[src/rtl/fan_speed.sv]
// fan_speed: fixed-frequency PWM generator for the fan-motor enable.
// A free-running period counter walks slots 0..2**WIDTH-1; the requested speed
// is latched only on the wrap edge, so a period always completes with the duty
// it started with and no runt pulses can appear.

module fan_speed #(
   parameter int unsigned WIDTH = 8
) (
   input  logic             clk,
   input  logic             arst,      // synchronous, active-high despite the name
   input  logic [WIDTH-1:0] speed,
   output logic             pwm_data
);

   localparam logic [WIDTH-1:0] CNT_MAX = {WIDTH{1'b1}};

   logic [WIDTH-1:0] cnt_q, cnt_d;
   logic [WIDTH-1:0] duty_q, duty_d;
   logic             pwm_q, pwm_d;
   logic             boundary;

   assign boundary = (cnt_q == CNT_MAX);

   // Next-state: wrap and latch speed at the boundary, otherwise advance and hold duty.
   always_comb begin
      cnt_d  = cnt_q;
      duty_d = duty_q;
      if (boundary) begin
         cnt_d  = '0;
         duty_d = speed;
      end else begin
         cnt_d  = cnt_q + 1'b1;
      end
      // Compare against the values being loaded so the output lines up with the slot.
      pwm_d = (cnt_d < duty_d);
   end

   // State registers; reset parks the counter at MAX so the first live edge is slot 0.
   always_ff @(posedge clk) begin
      if (arst) begin
         cnt_q  <= CNT_MAX;
         duty_q <= '0;
         pwm_q  <= 1'b0;
      end else begin
         cnt_q  <= cnt_d;
         duty_q <= duty_d;
         pwm_q  <= pwm_d;
      end
   end

   assign pwm_data = pwm_q;

endmodule

[config.mk]
export PLATFORM = asap7
export DESIGN_NAME = fan_speed
export DESIGN_NICKNAME = d
export VERILOG_FILES = /design/src/rtl/fan_speed.sv
export SDC_FILE = /design/constraint.sdc
export NUM_CORES = 1
export LEC_CHECK = 0
export BUFFER_PORTS_ARGS = -buffer_cell BUFx2_ASAP7_75t_R
export CAP_MARGIN = 30
export CORE_MARGIN = 0.5
export CORE_UTILIZATION = 40
export CORNER = TC
export CTS_CLUSTER_DIAMETER = 15
export DETAILED_ROUTE_END_ITERATION = 16
export PLACE_DENSITY = 0.63
export SYNTH_ARGS = -nofsm -noshare
export SYNTH_HDL_FRONTEND = slang
export SYNTH_SLANG_ARGS = --single-unit
[constraint.sdc]
# times in ps, capacitances in fF
create_clock -name clk -period 410 [get_ports clk]
set_clock_uncertainty 20 [all_clocks]
set_input_delay 0 -clock clk [delete_from_list [all_inputs] [get_ports clk]]
set_output_delay 0 -clock clk [all_outputs]
set_load 2 [all_outputs]
==> summary.md, run 1 <==
| Metric | Value |
|---|---|
| Status | finished, final reports clean |
| CTS Root Cell | BUFx2 |
| CTS buffer count | 3 |
| Top-count cell post-synth | DFFHQNx1 |
| Top FF cell, synth | DFFHQNx1 |
| Leak | roughly 0.014 uW |
| YS warnings | 1 |
| Yosys top cell by area | DFFHQNx1 |
| Max clock buf depth | 2 |
| Top sig layer | M5 |
| Adder-cell share of the synthesized area | 0% |
| Synth top area share | between 30 and 40% |
| Clk sinks | 17 |
| Data required, critical path | 436 ps |
| Site Rows | 22 |
| Hold Crit Start | speed[6] |
| Max cap viols | 0 |
| Port buffer count | 10 |
| Final setup fails | 0 |
| Worst slew margin | 61.6% |
| Main combinational cell family by area after synthesis | simple AND/OR/NAND/NOR gates |
| Final Net Count | about 160 |
| Hold Path Class | input port to flop |
| Area grow syn2layout | 23.8% |
| Leading cell types by total area after synthesis | DFFHQNx1 (34%), XNOR2x2 (7.6%), OR3x1 (5.3%) |
| Pin count of the biggest net entering global routing | 15 |
| Critical path type | flop to flop |
| Fin. max-slew vios | 0 |
| Register share of total power | about two fifths |
| Core footprint | roughly 36 sq um |
| Post-DP HPWL | 185 microns |
| Ratio of cells with drive above 1 in the final layout | a little over two fifths |
| Ant. Diodes | 0 |
| Post-Syn Area per Cell | roughly 0.13 sq um |
| First-pass GRT wire length | ~430 microns |
| Clock share of power | between 10 and 15% |
| Critical Path Source Type | flop |
| I/O pins | 11 |
| GPL Wtd Cong | 0.476 |
| Seq/Total Area, Yosys | 33.7% |
| Unrepaired setup endpoints after global routing | false |
| Reg2reg start | cnt_q[0]$_SDFF_PP1_ |
| Die Width | ~7.1 microns |
| DRC errors left | 0 |
| Sw Pwr | 64.5 uW |
| Final wirelength | roughly 250 microns |
| Via density | ~5.8 |
| Worst vdd ir | approximately 0.0023 V |
| DR WL M4 | 17 microns |
| #FFs+latches synth | 17 |
| Final Hold Vio Count | 0 |
| Number of DRC markers in iteration 0 | 16 |
| Post-synth cell types | 23 |
| Final critical-path share of the clock period | slightly below 90% |
| Via count | 1100 |
| Depth of the CTS H-tree | 1 |
| Worst skew pair latency | around 44 ps |
| Routed wire per std cell | ~1.3 microns |
| Async SR Flop Fraction | 0% |
| DRT Pass-1 Iters | 3 |
| Worst-path maximum fanout | 10 |
| Gr ovfl total | 0 |
| Cells after synthesis | 116 |
| DRT antenna net count | 0 |
| Crit. Startpoint | cnt_q[0]$_SDFF_PP1_ |
| Synthesized area | between 10 and 15 sq um |
| Final Instance Count excl. Fillers | roughly 190 |
| Synth cell count leaders | DFFHQNx1 (17), INVx1 (13), OR3x1 (9), AND2x2 (8) |
| DP Cell Count | approximately 170 |
| Combinational share of power | 47.5% |
| Min Clock Period, post-route | between 300 and 400 ps |
| M3 WL | about 130 microns |
| Vias in the first global route | between 1000 and 1500 |
| Die area | 49.9 sq um |
| Sw Ratio | a little over a third |
| Xor/xnor cell area share of the yosys netlist | under 10% |
| Initial Util | around two fifths |
| Cell-internal power | around 120 uW |
| Achievable clock frequency | 2820 MHz |
| Die height | 7.07 microns |
| Final setup TNS | 0 ps |
| Mapped Nets | around 130 |
| WP data arrival | ~380 ps |
| M2 Wirelength | about 94 microns |
| Crit. End Element | flop |
| GRT Overall Usage | 6.87% |
| Clock slew at reported path FFs | roughly 31 ps |
| Tightest Pin Transition | between 100 and 150 ps |
| Simple logic cell fraction of the synthesized area | between 20% and 30% |
| CTS tree | done |
| Fraction of the mapped netlist area in compound gates | between 20 and 25% |
| PD cells | ~10000 mW/mm^2 |
## power groups by stage
stage	Clock, uW	Sequential [uW]	Combinational [uW]
3_3_place_gp	0	72.2	81.9
2_1_floorplan	0	71.2	75.8
3_5_place_dp	0	72.2	82.5
4_1_cts	25.6	70.1	86.2
5_1_grt	27.2	70.8	89.9
6_report	25.1	70.1	86.2
## path summary, 6_finish.rpt
check                               to  depth (start not counted)  slack (ps)
setup / recovery   pwm_data$_SDFF_PP0_                          7          56
hold / removal    duty_q[6]$_SDFF_PP0_                          4           3
setup reg to reg   pwm_data$_SDFF_PP0_                          7          56
hold reg to reg   duty_q[1]$_SDFF_PP0_                          2          44
## per-layer routing
| layer | GRT usage [%] | up-vias |
|---|---|---|
| M7 | 0 | - |
| M6 | 0 | 0 |
| M5 | 2.15 | 0 |
| M4 | 1.69 | 10 |
| M3 | 14.7 | 45 |
| M2 | 14.6 | 585 |
| M1 | - | 460 |
## cells in the final DEF, fill, tap and decap left out
cell type / synthesis / final
AND2x2: 8 / 8
BUFx3: 0 / 2
OR2x2: 6 / 6
NAND3x1: 1 / 1
OR4x1: 2 / 2
AO22x1: 1 / 1
AOI21x1: 5 / 5
AOI211x1: 2 / 2
INVx1: 13 / 13
OA21x2: 1 / 1
AND3x1: 6 / 6
OA31x2: 2 / 2
OR3x1: 9 / 9
OAI21x1: 6 / 6
NOR2x1: 5 / 5
DFFHQNx1: 17 / 17
XNOR2x2: 7 / 7
AO21x1: 6 / 6
OR5x1: 1 / 1
OA211x2: 4 / 4
AO32x1: 3 / 3
BUFx2: 3 / 33
NAND2x1: 7 / 7
## critical path: stages (launching register included)
cell and delay (ps):
DFFHQNx1 76, OR5x1 67, BUFx3 37, OR3x1 37, AO32x1 31, OA211x2 37
OA31x2 25, OA31x2 24
## area by class of cell
class / instances / area, sq um
inverters: 13 / 0.569
fillers: 195 / 17.4
flip-flops and latches: 17 / 4.96
multi-input cells: 82 / 8.84
repair buffers: 31 / 2.29
well taps: 44 / 1.28
clock buffers: 4 / 0.292
## per-stage QoR
step / hold WS (ps) / setup slack, ps / instance area (sq um) / util, % / total power (uW)
2_1_floorplan: -6.86 / 77.5 / 14.7 / - / 147
3_3_place_gp: 14.6 / 61.1 / 16.5 / 46.5 / 154
3_5_place_dp: 14.7 / 57.6 / 16.5 / 46.5 / 155
4_1_cts: 1.43 / 55.7 / 18.2 / 51.2 / 182
5_1_grt: 0.820 / 48.7 / 18.2 / 51.2 / 188
6_report: 2.72 / 55.5 / 18.2 / 51.2 / 181
## kinds of logic after synthesis
family                    after synthesis
buffers and inverters                  17
AOI/OAI and AO/OA                      30
xor gates and xnor gates                7
DFF                                    17
and+or+nand+nor                        45
## state kept, by name, indices dropped and copies added (netlist names)
name,flops
duty_q,8
cnt_q,8
pwm_data,1
## what timing repair did
item | CTS | global route
resized for setup | 0 | 0
hold buffers | 19 | 0
hold endpoints to repair | 17 | 0
setup endpoints to repair | 0 | 0
setup buffers | 0 | 0
(Power assumes the default switching activity.)
==> run 2: changes to the inputs <==
==> constraint.sdc (replaced) <==
# times in ps, capacitances in fF
create_clock -name clk -period 400 [get_ports clk]
set_clock_uncertainty 20 [all_clocks]
set_input_delay 0 -clock clk [delete_from_list [all_inputs] [get_ports clk]]
set_output_delay 0 -clock clk [all_outputs]
set_load 2 [all_outputs]
==> summary.md, run 2 (synthesized netlist as in run 1, its figures left out) <==
| Metric | Value |
|---|---|
| DRC errors left | 0 |
| Placed Area | 16.5 sq um |
| Reg2reg start | cnt_q[1]$_SDFF_PP1_ |
| Number of DRC markers in iteration 0 | 30 |
| Post-DP HPWL | ~180 microns |
| WP data arrival | roughly 360 ps |
| Register share of total power | between 30% and 40% |
| Worst slew margin | between 60% and 70% |
| CTS Root Cell | BUFx2 |
| Tightest Pin Transition | roughly 120 ps |
| Status | finished, final reports clean |
| Initial Util | just over 40% |
| GRT Overall Usage | under 10% |
| Crit path capture | pwm_data$_SDFF_PP0_ |
| Worst vdd ir | ~0.0023 V |
| Leak | 0.0144 uW |
| R2R cell count | 7 |
| Final Hold Vio Count | 0 |
| DRT Pass-1 Iters | 2 |
| Sw Ratio | approximately 36% |
| PD cells | 10200 mW/mm^2 |
| Sw Pwr | ~66 uW |
| Filler Cell Count | 186 |
| Depth of the CTS H-tree | 1 |
| Worst skew pair latency | 45 ps |
| Crit. Startpoint | cnt_q[1]$_SDFF_PP1_ |
| Final wirelength | between 200 and 300 microns |
| Final std cell area, no fill | 18.2 sq um |
| Most frequent cells in the layout | BUFx2 (33), DFFHQNx1 (17), INVx1 (13), OR3x1 (9), AND2x2 (8) |
| Data required, critical path | 414 ps |
| DRT antenna net count | 0 |
| Gr ovfl total | 0 |
| Max cap viols | 0 |
| Final critical-path share of the clock period | a little under nine tenths |
| Pin count of the biggest net entering global routing | 22 |
| Site Rows | 22 |
| Final setup fails | 0 |
| GPL Wtd Cong | 0.476 |
| Fin. max-slew vios | 0 |
| Via density | 5.58 |
| Final setup TNS | 0 ps |
| Area grow syn2layout | 23.8% |
| Clock share of power | around 14% |
| Die area | between 40 and 50 sq um |
| Clock slew at reported path FFs | about 30 ps |
| First-pass GRT wire length | ~430 microns |
| Via count | roughly 1100 |
| Ratio of cells with drive above 1 in the final layout | between 40% and 50% |
| Routed wire per std cell | roughly 1.3 microns |
| DP Cell Count | ~170 |
| Cell-internal power | between 100 and 150 uW |
| Crit. End Element | flop |
| Setup Buffers After CTS | 0 |
| Total design power | about 190 uW |
| Commonest non-fill, non-tap cell in the layout | BUFx2 |
| Max clock buf depth | 2 |
| Ant. Diodes | 0 |
| Worst-path maximum fanout | 21 |
| Reg2reg end | pwm_data$_SDFF_PP0_ |
| Die height | around 7 microns |
| Combinational share of power | a little under half |
| Achievable clock frequency | ~2900 MHz |
| Critical path type | flop to flop |
| Clk sinks | 17 |
| Die Width | about 7.1 microns |
| CTS tree | done |
| WHS Path Cells | 4 |
| CTS buffer count | 3 |
| Critical Path Source Type | flop |
| Final Instance Count excl. Fillers | about 190 |
| Hold Path Class | input port to flop |
| Unrepaired setup endpoints after global routing | false |
| Min Clock Period, post-route | approximately 340 ps |
| Hold Crit Start | speed[6] |
| I/O pins | 11 |
| Final Net Count | ~160 |
| Worst R2R Setup Slack | 55 ps |
| Vias in the first global route | between 1000 and 1500 |
| Port buffer count | 10 |
| Final hold slack | ~1.6 ps |
| Core footprint | between 30 and 40 sq um |
run 2: cell counts in the layout (fill, tap and decap cells not counted):
Identical to the previous run, type by type.
run 2: per-stage QoR:
step / worst slack (ps) / utilization (%)
after floorplan: 67.5 / -
after global placement: 61.9 / 46.5
after detailed placement: 55.9 / 46.5
after CTS: 55.0 / 51.2
after global routing: 48.0 / 51.2
final: 55.4 / 51.2
run 2: power groups by stage:
| stage | logic (uW) | clock network, uW | registers (uW) |
|---|---|---|---|
| finish | 88.2 | 25.9 | 71.6 |
| global placement | 83.7 | 0 | 73.7 |
| detailed placement | 84.3 | 0 | 73.6 |
| global route | 91.8 | 27.8 | 72.3 |
| floorplan | 77.7 | 0 | 73.0 |
| CTS | 88.2 | 26.6 | 71.6 |
run 2: worst min path at each step:
stage                            to  slack [ps]
6_report       duty_q[6]$_SDFF_PP0_           2
5_1_grt        duty_q[6]$_SDFF_PP0_           2
4_1_cts        duty_q[0]$_SDFF_PP0_         0.7
3_5_place_dp   duty_q[5]$_SDFF_PP0_          15
3_3_place_gp   duty_q[5]$_SDFF_PP0_          15
2_1_floorplan   cnt_q[1]$_SDFF_PP1_          -7
run 2: layout make-up:
class                   instances  area, sq um  area share [%]
clock buffers                   4        0.292            1.60
inverters                      13        0.569            3.12
flip-flops and latches         17         4.96            27.2
multi-input cells              82         8.84            48.5
repair buffers                 31         2.29            12.6
well taps                      44         1.28            7.04
run 2: critical path, stage by stage, from the launching register on:
cell	delay [ps]
DFFHQNx1	70
OR5x1	51
BUFx3	39
OR3x1	41
AND2x2	26
XNOR2x2	29
OA31x2	28
OA31x2	27
run 2: what timing repair did:
item | CTS | global route
hold endpoints to repair | 17 | 0
resized for setup | 0 | 0
hold buffers | 19 | 0
run 2: routing by layer:
layer  GRT usage, %  vias up  routed length, microns
M5             1.35        0                       3
M2             14.8      562                     102
M1                -      460                       -
M7                0        -                       0
M6                0        0                       0
M4             2.70       10                      16
M3             14.5       34                     129
==> run 3: changes to the inputs <==
==> constraint.sdc (replaced) <==
# times in ps, capacitances in fF
create_clock -name clk -period 400 [get_ports clk]
set_clock_uncertainty 20 [all_clocks]
set_input_delay 20 -clock clk [delete_from_list [all_inputs] [get_ports clk]]
set_output_delay 20 -clock clk [all_outputs]
set_load 2 [all_outputs]
==> summary.md, run 3 (synthesized netlist as in run 1, its figures left out) <==
| Metric | Value |
|---|---|
| Status | finished, final reports clean |
| Final setup fails | 0 |
| Filler Cell Count | 185 |
| Clock share of power | between 10% and 20% |
| Vias in the first global route | approximately 960 |
| Commonest non-fill, non-tap cell in the layout | BUFx2 |
| Clock slew at reported path FFs | around 30 ps |
| Final hold slack | roughly 0.75 ps |
| Number of DRC markers in iteration 0 | 35 |
| Routed wire per std cell | 1.34 microns |
| Sw Pwr | approximately 65 uW |
| Total design power | 183 uW |
| Post-CTS sizing | 0 |
| Max clock buf depth | 2 |
| Final critical-path share of the clock period | a little under nine tenths |
| Critical path type | flop to flop |
| PD cells | between 10000 and 15000 mW/mm^2 |
| GPL Wtd Cong | between 0.4 and 0.5 |
| Clk sinks | 17 |
| Combinational share of power | roughly 47% |
| Min Clock Period, post-route | approximately 350 ps |
| Data required, critical path | ~410 ps |
| Critical Path Source Type | flop |
| Tightest Pin Transition | ~120 ps |
| DRC errors left | 0 |
| CTS buffer count | 3 |
| Hold Path Class | input port to flop |
| Unrepaired setup endpoints after global routing | false |
| Core footprint | ~36 sq um |
| Die Width | between 7 and 8 microns |
| Depth of the CTS H-tree | 1 |
| Crit. Startpoint | cnt_q[1]$_SDFF_PP1_ |
| CTS tree | done |
| CTS Root Cell | BUFx2 |
| Final wirelength | ~240 microns |
| Register share of total power | 39.0% |
| Achievable clock frequency | 2900 MHz |
| DRT Pass-1 Iters | 2 |
| Area grow syn2layout | 18.3% |
| Sw Ratio | between 30% and 40% |
| GRT Overall Usage | around 6.7% |
| Die area | about 50 sq um |
| Final Net Count | ~150 |
| Worst vdd ir | between 0.002 and 0.0025 V |
| Ratio of cells with drive above 1 in the final layout | 38.2% |
| Gr ovfl total | 0 |
| Port buffer count | 10 |
| Final Hold Vio Count | 0 |
| Die height | 7.07 microns |
| Worst slew margin | approximately 63% |
| Cell-internal power | 118 uW |
| Leak | 0.0136 uW |
| Final Core Density | 48.9% |
| Initial Util | about two fifths |
| Final setup TNS | 0 ps |
| Via count | a little over 1000 |
| Reg2reg start | cnt_q[1]$_SDFF_PP1_ |
| Fin. max-slew vios | 0 |
| Post-DP HPWL | between 150 and 200 microns |
| Worst skew pair latency | approximately 45 ps |
| DRT antenna net count | 0 |
| Via density | approximately 5.7 |
| First-pass GRT wire length | slightly above 400 microns |
| Site Rows | 22 |
| Max cap viols | 0 |
| Ant. Diodes | 0 |
| Crit. End Element | flop |
| Hold Crit Start | speed[7] |
| Most frequent cells in the layout | BUFx2 (22), DFFHQNx1 (17), INVx1 (13), OR3x1 (9), AND2x2 (8) |
| Pin count of the biggest net entering global routing | 22 |
| I/O pins | 11 |
| Worst-path maximum fanout | 21 |
| WP data arrival | approximately 360 ps |
-- run 3: cell count changes in the layout (fill, tap and decap cells not counted), sizes merged --
cell  before  now
BUF       35   24
-- run 3: cell type report --
class	instances	area [sq um]	share of cell area (%)
multi-input combinational	82	8.84	50.7
sequential	17	4.96	28.5
timing repair buffer	20	1.49	8.54
tap	44	1.28	7.36
inverter	13	0.569	3.26
clock buffer	4	0.292	1.67
-- run 3: repair_timing --
item,CTS,global route
hold buffers,8,0
hold endpoints to repair,13,0
setup buffers,0,0
-- run 3: power groups by stage --
stage	combinational, uW	clock [uW]	sequential [uW]
after CTS	86.1	26.6	71.6
after detailed placement	84.3	0	73.6
after global placement	83.7	0	73.7
final	85.9	25.9	71.6
after global routing	89.5	27.8	72.3
after floorplan	77.7	0	73.0
-- run 3: per-stage QoR --
step	instance area (sq um)	setup WS, ps	instances
finish	17.4	54.9	180
global route	17.4	48.0	180
global placement	16.5	61.9	168
floorplan	14.7	67.5	116
detailed placement	16.5	55.9	168
CTS	17.4	55.0	180
-- run 3: routing by layer --
metal | wire length, microns | track usage (%)
M4 | 15 | 2.79
M5 | 3 | 1.35
M2 | 101 | 14.6
M7 | 0 | 0
M3 | 122 | 13.5
M6 | 0 | 0
-- run 3: final timing paths --
check / slack [ps] / to / cells past startpoint
worst min-delay path: 0.8 / pwm_data$_SDFF_PP0_ / 4
worst min register to register: 46 / duty_q[0]$_SDFF_PP0_ / 2
worst max-delay path: 55 / pwm_data$_SDFF_PP0_ / 7
worst max register to register: 55 / pwm_data$_SDFF_PP0_ / 7
-- run 3: critical path, stage by stage, from the launching register on --
cell	delay, ps
DFFHQNx1	69
OR5x1	51
BUFx3	39
OR3x1	41
AND2x2	26
XNOR2x2	29
OA31x2	28
OA31x2	27
